[config.mk]
export PLATFORM = ihp-sg13g2
export DESIGN_NAME = bias_max_accumulator
export DESIGN_NICKNAME = d
export VERILOG_FILES = /design/src/rtl/bias_max_pkg.sv /design/src/rtl/bias_max_update.sv /design/src/rtl/bias_max_accumulator.sv
export SDC_FILE = /design/constraint.sdc
export NUM_CORES = 1
export LEC_CHECK = 0
export BUFFER_PORTS_ARGS = -buffer_cell sg13g2_buf_2
export CORE_MARGIN = 20
export CORE_UTILIZATION = 60
export DETAILED_ROUTE_END_ITERATION = 7
export GPL_ROUTABILITY_DRIVEN = 0
export PLACE_DENSITY = 0.93
export SLEW_MARGIN = 20
export SYNTH_ARGS = -nofsm -noshare
export SYNTH_HDL_FRONTEND = slang
export SYNTH_SLANG_ARGS = --single-unit
[constraint.sdc]
create_clock -name clk -period 2.4 [get_ports clk]
set_clock_uncertainty 0.15 [all_clocks]
set_input_delay 0.24 -clock clk [delete_from_list [all_inputs] [get_ports clk]]
set_output_delay 0.24 -clock clk [all_outputs]
set_load 0.01 [all_outputs]
[src/rtl/bias_max_pkg.sv]
// Shared types and constants for the bias maximum reduction path.
package bias_max_pkg;

  typedef enum logic {
    ACCUM,
    HOLD
  } state_t;

  localparam int unsigned COUNT_WIDTH_DEFAULT = 8;

  function automatic int unsigned count_max(input int unsigned width);
    return (32'd1 << width) - 32'd1;
  endfunction

  localparam int unsigned COUNT_MAX = count_max(COUNT_WIDTH_DEFAULT);

endpackage

[src/rtl/bias_max_update.sv]
// Next-value logic for one active-maximum lane: folds one tagged bias into
// the running (maximum, activation) pair; ties keep the earlier value.
module bias_max_update #(
  parameter int unsigned NUMBER_SIZE = 4
) (
  input  logic [NUMBER_SIZE-1:0] acc_max,
  input  logic                   acc_act,
  input  logic [NUMBER_SIZE-1:0] in_number,
  input  logic                   in_activation,
  output logic [NUMBER_SIZE-1:0] next_max,
  output logic                   next_act
);

  always_comb begin
    next_max = acc_max;
    next_act = acc_act | in_activation;
    if (in_activation && (!acc_act || ($signed(in_number) > $signed(acc_max)))) begin
      next_max = in_number;
    end
  end

endmodule

[src/rtl/bias_max_accumulator.sv]
// Packet-level active maximum: accumulates one bias per accepted beat and
// presents the registered result over a valid/ready handshake.
module bias_max_accumulator
  import bias_max_pkg::*;
#(
  parameter int unsigned NUMBER_SIZE = 4,
  parameter int unsigned COUNT_WIDTH = COUNT_WIDTH_DEFAULT
) (
  input  logic                   clk,
  input  logic                   rst,
  input  logic                   in_valid,
  output logic                   in_ready,
  input  logic [NUMBER_SIZE-1:0] in_number,
  input  logic                   in_activation,
  input  logic                   in_last,
  output logic                   out_valid,
  input  logic                   out_ready,
  output logic [NUMBER_SIZE-1:0] out_maximum,
  output logic                   out_maximum_activation,
  output logic [COUNT_WIDTH-1:0] out_count
);

  localparam logic [COUNT_WIDTH-1:0] CNT_MAX = COUNT_WIDTH'(count_max(COUNT_WIDTH));

  state_t                 state_q, state_d;
  logic [NUMBER_SIZE-1:0] acc_max_q, acc_max_d;
  logic                   acc_act_q, acc_act_d;
  logic [COUNT_WIDTH-1:0] acc_count_q, acc_count_d;
  logic [NUMBER_SIZE-1:0] out_max_q, out_max_d;
  logic                   out_act_q, out_act_d;
  logic [COUNT_WIDTH-1:0] out_count_q, out_count_d;

  logic [NUMBER_SIZE-1:0] upd_max;
  logic                   upd_act;
  logic [COUNT_WIDTH-1:0] upd_count;
  logic                   accept;

  bias_max_update #(
    .NUMBER_SIZE(NUMBER_SIZE)
  ) u_update (
    .acc_max      (acc_max_q),
    .acc_act      (acc_act_q),
    .in_number    (in_number),
    .in_activation(in_activation),
    .next_max     (upd_max),
    .next_act     (upd_act)
  );

  always_comb begin
    accept      = in_valid && (state_q == ACCUM);
    upd_count   = (in_activation && (acc_count_q != CNT_MAX))
                  ? acc_count_q + COUNT_WIDTH'(1) : acc_count_q;
    state_d     = state_q;
    acc_max_d   = acc_max_q;
    acc_act_d   = acc_act_q;
    acc_count_d = acc_count_q;
    out_max_d   = out_max_q;
    out_act_d   = out_act_q;
    out_count_d = out_count_q;
    if (accept) begin
      if (in_last) begin
        // The last beat bypasses the accumulator straight into the result.
        out_max_d   = upd_max;
        out_act_d   = upd_act;
        out_count_d = upd_count;
        acc_max_d   = '0;
        acc_act_d   = 1'b0;
        acc_count_d = '0;
        state_d     = HOLD;
      end else begin
        acc_max_d   = upd_max;
        acc_act_d   = upd_act;
        acc_count_d = upd_count;
      end
    end else if ((state_q == HOLD) && out_ready) begin
      state_d = ACCUM;
    end
  end

  always_ff @(posedge clk or posedge rst) begin
    if (rst) begin
      state_q     <= ACCUM;
      acc_max_q   <= '0;
      acc_act_q   <= 1'b0;
      acc_count_q <= '0;
      out_max_q   <= '0;
      out_act_q   <= 1'b0;
      out_count_q <= '0;
    end else begin
      state_q     <= state_d;
      acc_max_q   <= acc_max_d;
      acc_act_q   <= acc_act_d;
      acc_count_q <= acc_count_d;
      out_max_q   <= out_max_d;
      out_act_q   <= out_act_d;
      out_count_q <= out_count_d;
    end
  end

  assign in_ready               = (state_q == ACCUM);
  assign out_valid              = (state_q == HOLD);
  assign out_maximum            = out_max_q;
  assign out_maximum_activation = out_act_q;
  assign out_count              = out_count_q;

endmodule

==> results.md, run 1 <==
* Detailed-router iteration count before antenna repair at 4
* Cell chain of the critical path: nand2b_2 > nor2_1 > buf_1 > buf_1 > nand2_1 > a21o_1 > nand3_1
* Antenna violations before repair at 0
* Static Leakage at 0.0830 uW
* R2R setup slack at 0.97 ns
* CP endpoint: out_maximum[3]
* Floorplan core area at 3980 um2
* Clock power share at 0.136
* RSZ-0062 raised after global routing: false
* Routed wire length per instance at 24.7 um
* Pin count of the biggest net entering global routing at 9
* Core occupancy in the finished layout at 0.737
* Slowest cell on the critical path: dfrbpq_1
* Flop and latch count out of synthesis at 27
* Setup slack of the critical path after layout at 0.971 ns
* Number of different library cells in the post-synthesis netlist at 29
* Number of nets at the end of the flow at 213
* Gate Count Post-Synth at 164
* Status: completed
* Overall routed net length at 4.99 mm
* Bufs and invs on worst path at 2
* Standard-cell row count at 16
* Cell area after synthesis at 2620 um2
* Routed length on Metal2 at 2.61 mm
* Worst path required time at 2.35 ns
* Maximum cell stage delay along the critical path at 0.22 ns
* DRC errors left at 0
* Power density over cell area at 339 nW/um2
* Shortest clock period the worst path allows after layout at 1.43 ns
* Path category of the worst min-delay check: primary input to register
* Worst-case setup slack after placement at 0.953 ns
* Post-Syn Area per Cell at 16.0 um2
* Post-CTS Resized at 0
* Capturing element type of the critical path: register
* Number of gates on the worst path with buffers counted at 7
* Setup TNS at 0 ns
* Y dimension of the die at 106 um
* Initial core utilization at 0.659
* Most used cell, CP: buf_1
* Proportion of layout cells with a drive suffix above 1 at 0.173
* Iter 0 DRT Violations at 133
* Critical Path Start Type: register
* Post-detailed-placement half-perimeter wirelength at 3.97 mm
* Count of antenna diodes in the layout at 0
* Slew at the pin closest to its max-slew limit at 0.322 ns
* Port-buffer cells at 24
* Antenna violation net count after detailed routing at 0
* Sw Pwr at 208 uW
* Clock transition at the registers of the reported paths at 0.08 ns
* Slew Viols, Final at 0
* P&R area growth vs syn at 11.9%
* Number of placed I/O pins at 25
* Synthesized netlist net count at 174
* Number of buffers inserted during clock tree synthesis at 5
* Tap cells at 0
* Fraction of power consumed by sequential logic at 0.705
* Final-report hold violation count at 0
* Sum of internal, switching and leakage power at 994 uW
* CTS Root Buffer Type: buf_2
* Clock latency at the later pin of the worst-skew pair at 0.22 ns
* Die area at 11300 um2
* Fraction of power consumed by combinational cells at 0.159
* Number of max-fanout violations in the final report at 0
* Worst flop-to-flop path startpoint: out_valid
* Global-route wire length before repair at 7.79 mm
* Crit Path Class: register to register
* Post-placement cell count at 195
* Top cell type's share of synthesized area at 0.505
* Signal arrival time at the worst endpoint at 1.38 ns
* Via count of the first global-routing pass at 1251
* Clock tree from TritonCTS: built
* Library cell occupying the most area in the post-synthesis netlist: dfrbpq_1
* Post-CTS Repair Setup Buffers at 0
* Clock sink count at 27
* Dominant cells by area after synthesis: dfrbpq_1 50%, o21ai_1 8.7%, nand4_1 5.4%
* WL Metal3 at 2.12 mm
* Highest clock rate at 0.700 GHz
* Via count of the routed design at 1314
* Final worst path period share at 0.596
* Kind of cell adding the most delay to the critical path: simple AND/OR/NAND/NOR gates
* CP Max Fanout at 8
* Peak VDD IR at 0.00193 V
* GRT Util Overall at 0.0646
* Per-cell via count in the routed design at 6.50
* Internal power at 786 uW
* Metal4 wire length at 259 um
* Reg2reg end: out_maximum[3]
* Die width at 106 um
* Global-route congestion overflow total at 0
* Total number of yosys warnings at 1
* Number of cells in the finished layout apart from fillers at 202
* Worst reg2reg path depth at 7
* Launch point of the worst path: out_valid
* Deepest clock path buffer count at 2
* Number of setup violations in the final report at 0
* H-tree levels at 2
* Sw Share at 0.209
* Worst relative slew slack at 0.872
* Max Cap Violations at 0
* Register area share after synthesis at 0.505
==> worst min path at each step <==
stage                    from        endpoint  slack [ns]  cells after the start
3_5_place_dp     out_count[3]    out_count[3]        0.13                      2
3_3_place_gp     out_count[5]    out_count[5]        0.12                      2
5_1_grt          in_number[0]    acc_max_q[0]        0.06                      3
4_1_cts          in_number[0]    acc_max_q[0]        0.06                      3
6_report         in_number[0]    acc_max_q[0]        0.07                      3
2_1_floorplan  acc_count_q[7]  acc_count_q[7]        0.12                      2
==> flip-flops by register name, indices dropped and copies added, names as in the netlist <==
signal	cells
out_maximum	4
acc_count_q	8
acc_act_q	1
out_valid	1
out_maximum_activation	1
out_count	8
acc_max_q	4
==> layer usage <==
metal,vias up,global-route usage,part of all wire
Metal2,590,0.170,0.52
Metal5,-,0,0
Metal1,670,-,-
Metal4,0,0.00574,0.052
Metal3,54,0.0935,0.42
==> cells by family after synthesis <==
family	Yosys count	share of synthesized area
flip-flops	27	0.505
buffers and inverters	18	0.0512
multiplexers	1	0.00693
XOR/XNOR	5	0.0277
AND/OR/NAND/NOR	73	0.259
AO/OA/AOI/OAI	40	0.150
==> power groups by stage <==
| stage | Sequential [uW] | Clock [uW] | Combinational [uW] |
|---|---|---|---|
| final | 701 | 135 | 158 |
| after global routing | 702 | 155 | 175 |
| after CTS | 700 | 137 | 158 |
| after detailed placement | 714 | 0 | 156 |
| after global placement | 711 | 0 | 149 |
| after floorplan | 716 | 0 | 93.2 |
==> synth_stat cells <==
cell type	instances
nand2b_2	1
nor2b_1	4
xor2_1	2
a22oi_1	1
nand2b_1	4
nor2_2	1
and3_1	3
nor3_2	1
mux2_1	1
or2_2	1
nand2_1	19
buf_2	4
a21oi_1	7
or2_1	2
nand3_1	11
and4_1	1
buf_1	2
and2_1	4
a21oi_2	2
buf_8	1
nand3b_1	1
nor3_1	2
inv_1	11
dfrbpq_1	27
nand4_1	13
xnor2_1	3
nor2_1	5
a21o_1	5
o21ai_1	25
==> cell usage in the layout, fill, tap and decap left out, drive strengths merged <==
master	count
nor2b	4
buf	43
nor3	3
a21o	5
nand4	13
xnor2	3
mux2	1
and2	4
nand3	11
or2	3
nand2b	5
nand2	19
dfrbpq	27
a21oi	9
a22oi	1
nand3b	1
inv	12
and3	3
xor2	2
o21ai	25
dlygate4sd3	1
and4	1
nor2	6
==> repair_timing <==
| item | 4_1_cts | 5_1_grt |
|---|---|---|
| hold endpoints to repair | 1 | 0 |
| hold buffers | 1 | 0 |
| setup endpoints to repair | 0 | 0 |
==> final cells by class <==
| type | count | area, um2 |
|---|---|---|
| multi-input cells | 119 | 1160 |
| flip-flops and latches | 27 | 1320 |
| clock buffers | 5 | 45.4 |
| clock inverters | 1 | 5.44 |
| fillers | 175 | 1050 |
| inverters | 11 | 59.9 |
| repair buffers | 39 | 336 |
==> stage by stage <==
stage / hold slack [ns] / cell area [um2]
after floorplan: 0.125 / 2620
after global placement: 0.120 / 2860
after detailed placement: 0.127 / 2860
after CTS: 0.0631 / 2930
after global routing: 0.0575 / 2930
final: 0.0711 / 2930
==> worst register-to-register path: cells and delay by family, from the launching register on <==
family	cells	stage delay [ns]
AO/OA/AOI/OAI	1	0.12
AND/OR/NAND/NOR	4	0.43
buffers and inverters	2	0.39
flip-flops	1	0.22
No activity file was read; power rests on OpenSTA's default activity.
==> inputs of run 2 (changes only) <==
- CORE_UTILIZATION: 60 -> 51
- PLACE_DENSITY: 0.93 -> 0.84
- clock period: 2.4 -> 1.29 ns (I/O delays scaled with it)
==> run 2 against run 1 <==
- sequential share of layout area down 3.1 points
- sequential power up 87%
- combinational power up 110%
- critical path type unchanged
- largest power group unchanged
==> results.md, run 2 (synthesis gave the netlist of run 1 again) <==
* Status: completed
* Y dimension of the die at 112 um (+5.3%)
* Iter 0 DRT Violations at 133 (unchanged)
* Die width at 112 um (+5.3%)
* R2R setup slack at 0.06 ns (-0.92 ns)
* Overall routed net length at 5.07 mm (+1.6%)
* Setup TNS at 0 ns (unchanged)
* Shortest clock period the worst path allows after layout at 1.23 ns (-0.195 ns)
* Worst flop-to-flop path startpoint: acc_max_q[1]
* Tap cells at 0 (unchanged)
* Count of antenna diodes in the layout at 0 (unchanged)
* Most common cell after layout, fill and taps aside: buf_2
* Power density over cell area at 622 nW/um2 (+84%)
* Final worst path period share at 0.957 (+0.361)
* Antenna violation net count after detailed routing at 0 (unchanged)
* Port-buffer cells at 24 (unchanged)
* Routed length on Metal2 at 2.75 mm (+5.2%)
* Clock sink count at 27 (unchanged)
* Slew at the pin closest to its max-slew limit at 0.212 ns (-0.110 ns)
* Proportion of layout cells with a drive suffix above 1 at 0.196 (+0.0231)
* Deepest clock path buffer count at 2 (unchanged)
* Clock transition at the registers of the reported paths at 0.05 ns (-0.03 ns)
* CP Max Fanout at 6 (-2)
* Slew Viols, Final at 0 (unchanged)
* Routed wire length per instance at 23.2 um (-6.3%)
* Top routing layer in use: Metal4
* H-tree levels at 2 (unchanged)
* Floorplan core area at 4830 um2 (+22%)
* Number of setup violations in the final report at 0 (unchanged)
* Global-route congestion overflow total at 0 (unchanged)
* Max Cap Violations at 0 (unchanged)
* Post-detailed-placement half-perimeter wirelength at 3.80 mm (-4.3%)
* Most used cells in the layout excluding fill and tap cells: 29 x buf_2, 27 x dfrbpq_1, 25 x o21ai_1
* Pin count of the biggest net entering global routing at 9 (unchanged)
* Static Leakage at 0.125 uW (+50%)
* Number of max-fanout violations in the final report at 0 (unchanged)
* Number of nets at the end of the flow at 230 (+8.0%)
* Highest clock rate at 0.810 GHz (+16%)
* Peak VDD IR at 0.00538 V (+180%)
* Launch point of the worst path: acc_max_q[1]
* Standard-cell row count at 18 (+2)
* Worst path required time at 1.22 ns (-1.13 ns)
* Worst relative slew slack at 0.916 (+0.0439)
* WL Metal3 at 2.11 mm (-0.38%)
* RSZ-0062 raised after global routing: false
* Signal arrival time at the worst endpoint at 1.16 ns (-0.22 ns)
* Path category of the worst min-delay check: primary input to register
* Initial core utilization at 0.542 (-0.117)
* Global-route wire length before repair at 7.90 mm (+1.4%)
* Startpoint of the lowest-slack hold path: in_number[2]
* Clock tree from TritonCTS: built
* Die area at 12500 um2 (+11%)
* Metal4 wire length at 211 um (-19%)
* GRT Util Overall at 0.0572 (-0.00741)
* Number of buffers inserted during clock tree synthesis at 5 (unchanged)
* DP Area at 2950 um2 (+2.8%)
* Cell area after layout at 3150 um2 (+7.4%)
* DRC errors left at 0 (unchanged)
* P&R area growth vs syn at 20.2%
* CTS Root Buffer Type: buf_4
* Antenna violations before repair at 0 (unchanged)
* Worst hold slack at 0.0212 ns (-0.0498 ns)
* Detailed-router iteration count before antenna repair at 4 (unchanged)
* Final-report hold violation count at 0 (unchanged)
* Clock latency at the later pin of the worst-skew pair at 0.20 ns (-0.02 ns)
* Critical Path Start Type: register
* Crit Path Class: register to register
* Number of placed I/O pins at 25 (unchanged)
* Core occupancy in the finished layout at 0.652 (-0.0856)
* Capturing element type of the critical path: register
* Via count of the routed design at 1397 (+6.3%)
* Per-cell via count in the routed design at 6.38 (-1.9%)
* Via count of the first global-routing pass at 1307 (+4.5%)
-- run 2: cell count changes in the layout (fill, tap and decap cells not counted), sizes merged --
cell / before / now
buf: 43 / 56
dlygate4sd3: 1 / 5
-- run 2: final timing paths --
| kind | to | cells past startpoint |
|---|---|---|
| setup / recovery | out_maximum[2] | 6 |
| hold / removal | out_maximum[2] | 3 |
| setup reg to reg | out_maximum[2] | 6 |
| hold reg to reg | out_count[2] | 2 |
| max in group asynchronous | out_maximum[2] | 3 |
| min in group asynchronous | acc_count_q[4] | 2 |
-- run 2: timing repair --
action                                 in CTS  in global routing
gates resized for setup                     0                  2
endpoints found under the hold margin       7                  0
setup endpoints to repair                   0                  6
setup buffers                               0                  5
hold buffers                                5                  0
-- run 2: per-stage QoR --
step	cells	power, uW	setup WS, ns
2_1_floorplan	164	1500	0.132
3_3_place_gp	203	1610	0.130
3_5_place_dp	203	1630	0.0741
4_1_cts	214	1950	0.0582
5_1_grt	219	2030	0.00233
6_report	219	1960	0.0556
-- run 2: cell type report --
class | count | area [um2]
clock inverter | 1 | 5.44
multi-input combinational | 119 | 1170
clock buffer | 5 | 72.6
sequential | 27 | 1320
timing repair buffer | 56 | 521
fill | 236 | 1680
inverter | 11 | 59.9
-- run 2: worst max-delay path: stages, from the launching register on --
cell	delay, ns
dfrbpq_1	0.20
nand2b_1	0.11
a21oi_1	0.15
or2_2	0.17
buf_1	0.12
nand4_1	0.14
nand3_1	0.07
-- run 2: report_power, final --
group          switching, uW  internal (uW)  total (uW)
clock                    178            146         324
combinational            179            144         324
sequential              45.5           1270        1310
-- run 2: metal layers --
metal	vias up	track usage
Metal1	703	-
Metal2	636	0.154
Metal3	58	0.0838
Metal4	0	0
Metal5	-	0
==> inputs of run 3 (changes only) <==
--- a/config.mk
+++ b/config.mk
@@ -8,3 +8,2 @@
 export BUFFER_PORTS_ARGS = -buffer_cell sg13g2_buf_2
-export CORE_MARGIN = 20
 export CORE_UTILIZATION = 51
==> constraint.sdc (replaced) <==
create_clock -name clk -period 1.29 [get_ports clk]
set_clock_uncertainty 0.15 [all_clocks]
set_input_delay 0.0645 -clock clk [delete_from_list [all_inputs] [get_ports clk]]
set_output_delay 0.0645 -clock clk [all_outputs]
set_load 0.01 [all_outputs]
==> run 3 against run 2 <==
- global-route usage rose by 0.98 points
- first-iteration DRC count fell by 12%
- total power hardly changed
- clock power hardly changed
- wire length grew 3.0%
- count of clock-buffer cells in the layout unchanged
- via count rose by 0.29%
- utilization grew 0.075 points
- final cell count down 0.91%
- combinational power down 2%
- highest routed layer unchanged
==> results.md, run 3 (synthesis gave the netlist of run 1 again) <==
* Status: completed
* H-tree levels at 2 (unchanged)
* Pin count of the biggest net entering global routing at 9 (unchanged)
* Power density over cell area at 621 nW/um2 (-0.18%)
* Worst path required time at 1.21 ns (about the same)
* Floorplan core area at 4830 um2 (unchanged)
* Worst relative slew slack at 0.906 (-0.00980)
* Via count of the routed design at 1401 (+0.29%)
* Number of placed I/O pins at 25 (unchanged)
* Final-report hold violation count at 0 (unchanged)
* Proportion of layout cells with a drive suffix above 1 at 0.203 (+0.00642)
* Worst-case setup slack after placement at 0.0715 ns (-0.00254 ns)
* Number of max-fanout violations in the final report at 0 (unchanged)
* Post-detailed-placement half-perimeter wirelength at 3.73 mm (-1.7%)
* Count of antenna diodes in the layout at 0 (unchanged)
* Shortest clock period the worst path allows after layout at 1.24 ns (+0.00830 ns)
* Number of setup violations in the final report at 0 (unchanged)
* Signal arrival time at the worst endpoint at 1.17 ns (about the same)
* Antenna violations before repair at 0 (unchanged)
* Critical Path Start Type: primary input
* Crit Path Class: primary input to register
* CP endpoint: out_count[6]
* Per-cell via count in the routed design at 6.46 (+1.2%)
* Most used cells in the layout excluding fill and tap cells: 28 x buf_2, 27 x dfrbpq_1, 25 x o21ai_1
* Peak VDD IR at 0.00444 V (-17%)
* Path category of the worst min-delay check: primary input to async pin
* Global-route wire length before repair at 8.22 mm (+4.0%)
* Standard-cell row count at 18 (unchanged)
* Detailed-router iteration count before antenna repair at 4 (unchanged)
* Number of nets at the end of the flow at 228 (-0.87%)
* Routed wire length per instance at 24.1 um (+3.9%)
* CTS Root Buffer Type: buf_4
* Slew Viols, Final at 0 (unchanged)
* Number of buffers inserted during clock tree synthesis at 5 (unchanged)
* Iter 0 DRT Violations at 117 (-12%)
* Launch point of the worst path: in_activation
* Die area at 11400 um2 (-8.8%)
* GRT Util Overall at 0.0670 (+0.00980)
* P&R area growth vs syn at 20.4%
* Clock transition at the registers of the reported paths at 0.05 ns (about the same)
* Final worst path period share at 0.963 (+0.00643)
* Highest clock rate at 0.805 GHz (-0.67%)
* Sequential cell area in the final layout at 1320 um2 (unchanged)
* CP Max Fanout at 6 (unchanged)
* Most common cell after layout, fill and taps aside: buf_2
* R2R setup slack at 0.05 ns (about the same)
* Clock sink count at 27 (unchanged)
* Via count of the first global-routing pass at 1352 (+3.4%)
* Setup slack of the critical path after layout at 0.0473 ns (-0.00830 ns)
* Clock tree from TritonCTS: built
* Antenna violation net count after detailed routing at 0 (unchanged)
* Y dimension of the die at 107 um (-4.5%)
* Capturing element type of the critical path: register
* Global-route congestion overflow total at 0 (unchanged)
* Setup TNS at 0 ns (unchanged)
* Overall routed net length at 5.22 mm (+3.0%)
* Reg2reg end: acc_max_q[3]
* Static Leakage at 0.122 uW (-2.1%)
* Worst flop-to-flop path startpoint: acc_act_q
* Worst reg2reg path depth at 6 (unchanged)
* DRC errors left at 0 (unchanged)
* Clock latency at the later pin of the worst-skew pair at 0.20 ns (about the same)
* Initial core utilization at 0.542 (unchanged)
* Tap cells at 0 (unchanged)
* Slew at the pin closest to its max-slew limit at 0.236 ns (+0.0246 ns)
* Max Cap Violations at 0 (unchanged)
* Filler cell count at 252 (+6.8%)
* Die width at 107 um (-4.5%)
* Deepest clock path buffer count at 2 (unchanged)
* Port-buffer cells at 24 (unchanged)
* Multi-input logic area at 1180 um2 (+0.93%)
==> run 3: final cells by class <==
class | instances | share of cell area
repair buffers | 54 | 0.163
multi-input cells | 119 | 0.374
flip-flops and latches | 27 | 0.419
clock buffers | 5 | 0.0230
inverters | 11 | 0.0190
clock inverters | 1 | 0.00173
==> run 3: how the worst min path moves through the flow <==
stage / startpoint / end / slack (ns) / depth (start not counted)
6_report: rst / out_count[4] / 0.02 / 2
2_1_floorplan: out_ready / out_valid / -0.01 / 1
4_1_cts: rst / out_count[4] / 0.01 / 2
3_3_place_gp: out_ready / out_valid / 0.05 / 2
5_1_grt: rst / out_count[4] / 0.02 / 2
3_5_place_dp: out_ready / out_valid / 0.06 / 2
==> run 3: per-stage QoR <==
stage	hold WS, ns	cells	utilization	power (uW)	instance area [um2]
6_report	0.0205	217	0.652	1960	3150
5_1_grt	0.0234	217	0.652	2040	3150
4_1_cts	0.0135	215	0.645	1950	3120
3_5_place_dp	0.0637	203	0.608	1630	2940
3_3_place_gp	0.0514	203	0.608	1610	2940
2_1_floorplan	-0.0117	164	-	1500	2620
==> run 3: critical path: stages <==
cell and delay, ns:
dlygate4sd3_1 0.34, buf_2 0.11, nand2_1 0.11, nor3_2 0.17
buf_1 0.11, nand2_1 0.07, xor2_1 0.11, o21ai_1 0.08
==> run 3: per-layer routing <==
| layer | track usage | wire length (um) |
|---|---|---|
| Metal5 | 0 | 0 |
| Metal4 | 0.000864 | 175 |
| Metal3 | 0.0991 | 2280 |
| Metal2 | 0.177 | 2760 |
==> run 3: what timing repair did <==
| item | in CTS | in global routing |
|---|---|---|
| setup buffers | 0 | 2 |
| setup endpoints to repair | 0 | 13 |
| hold buffers | 6 | 0 |
| hold endpoints to repair | 11 | 0 |
| resized for setup | 0 | 6 |
==> run 3: report_power, final <==
part	internal, uW	switching, uW
clock network	146	179
registers	1270	48.5
logic	147	172
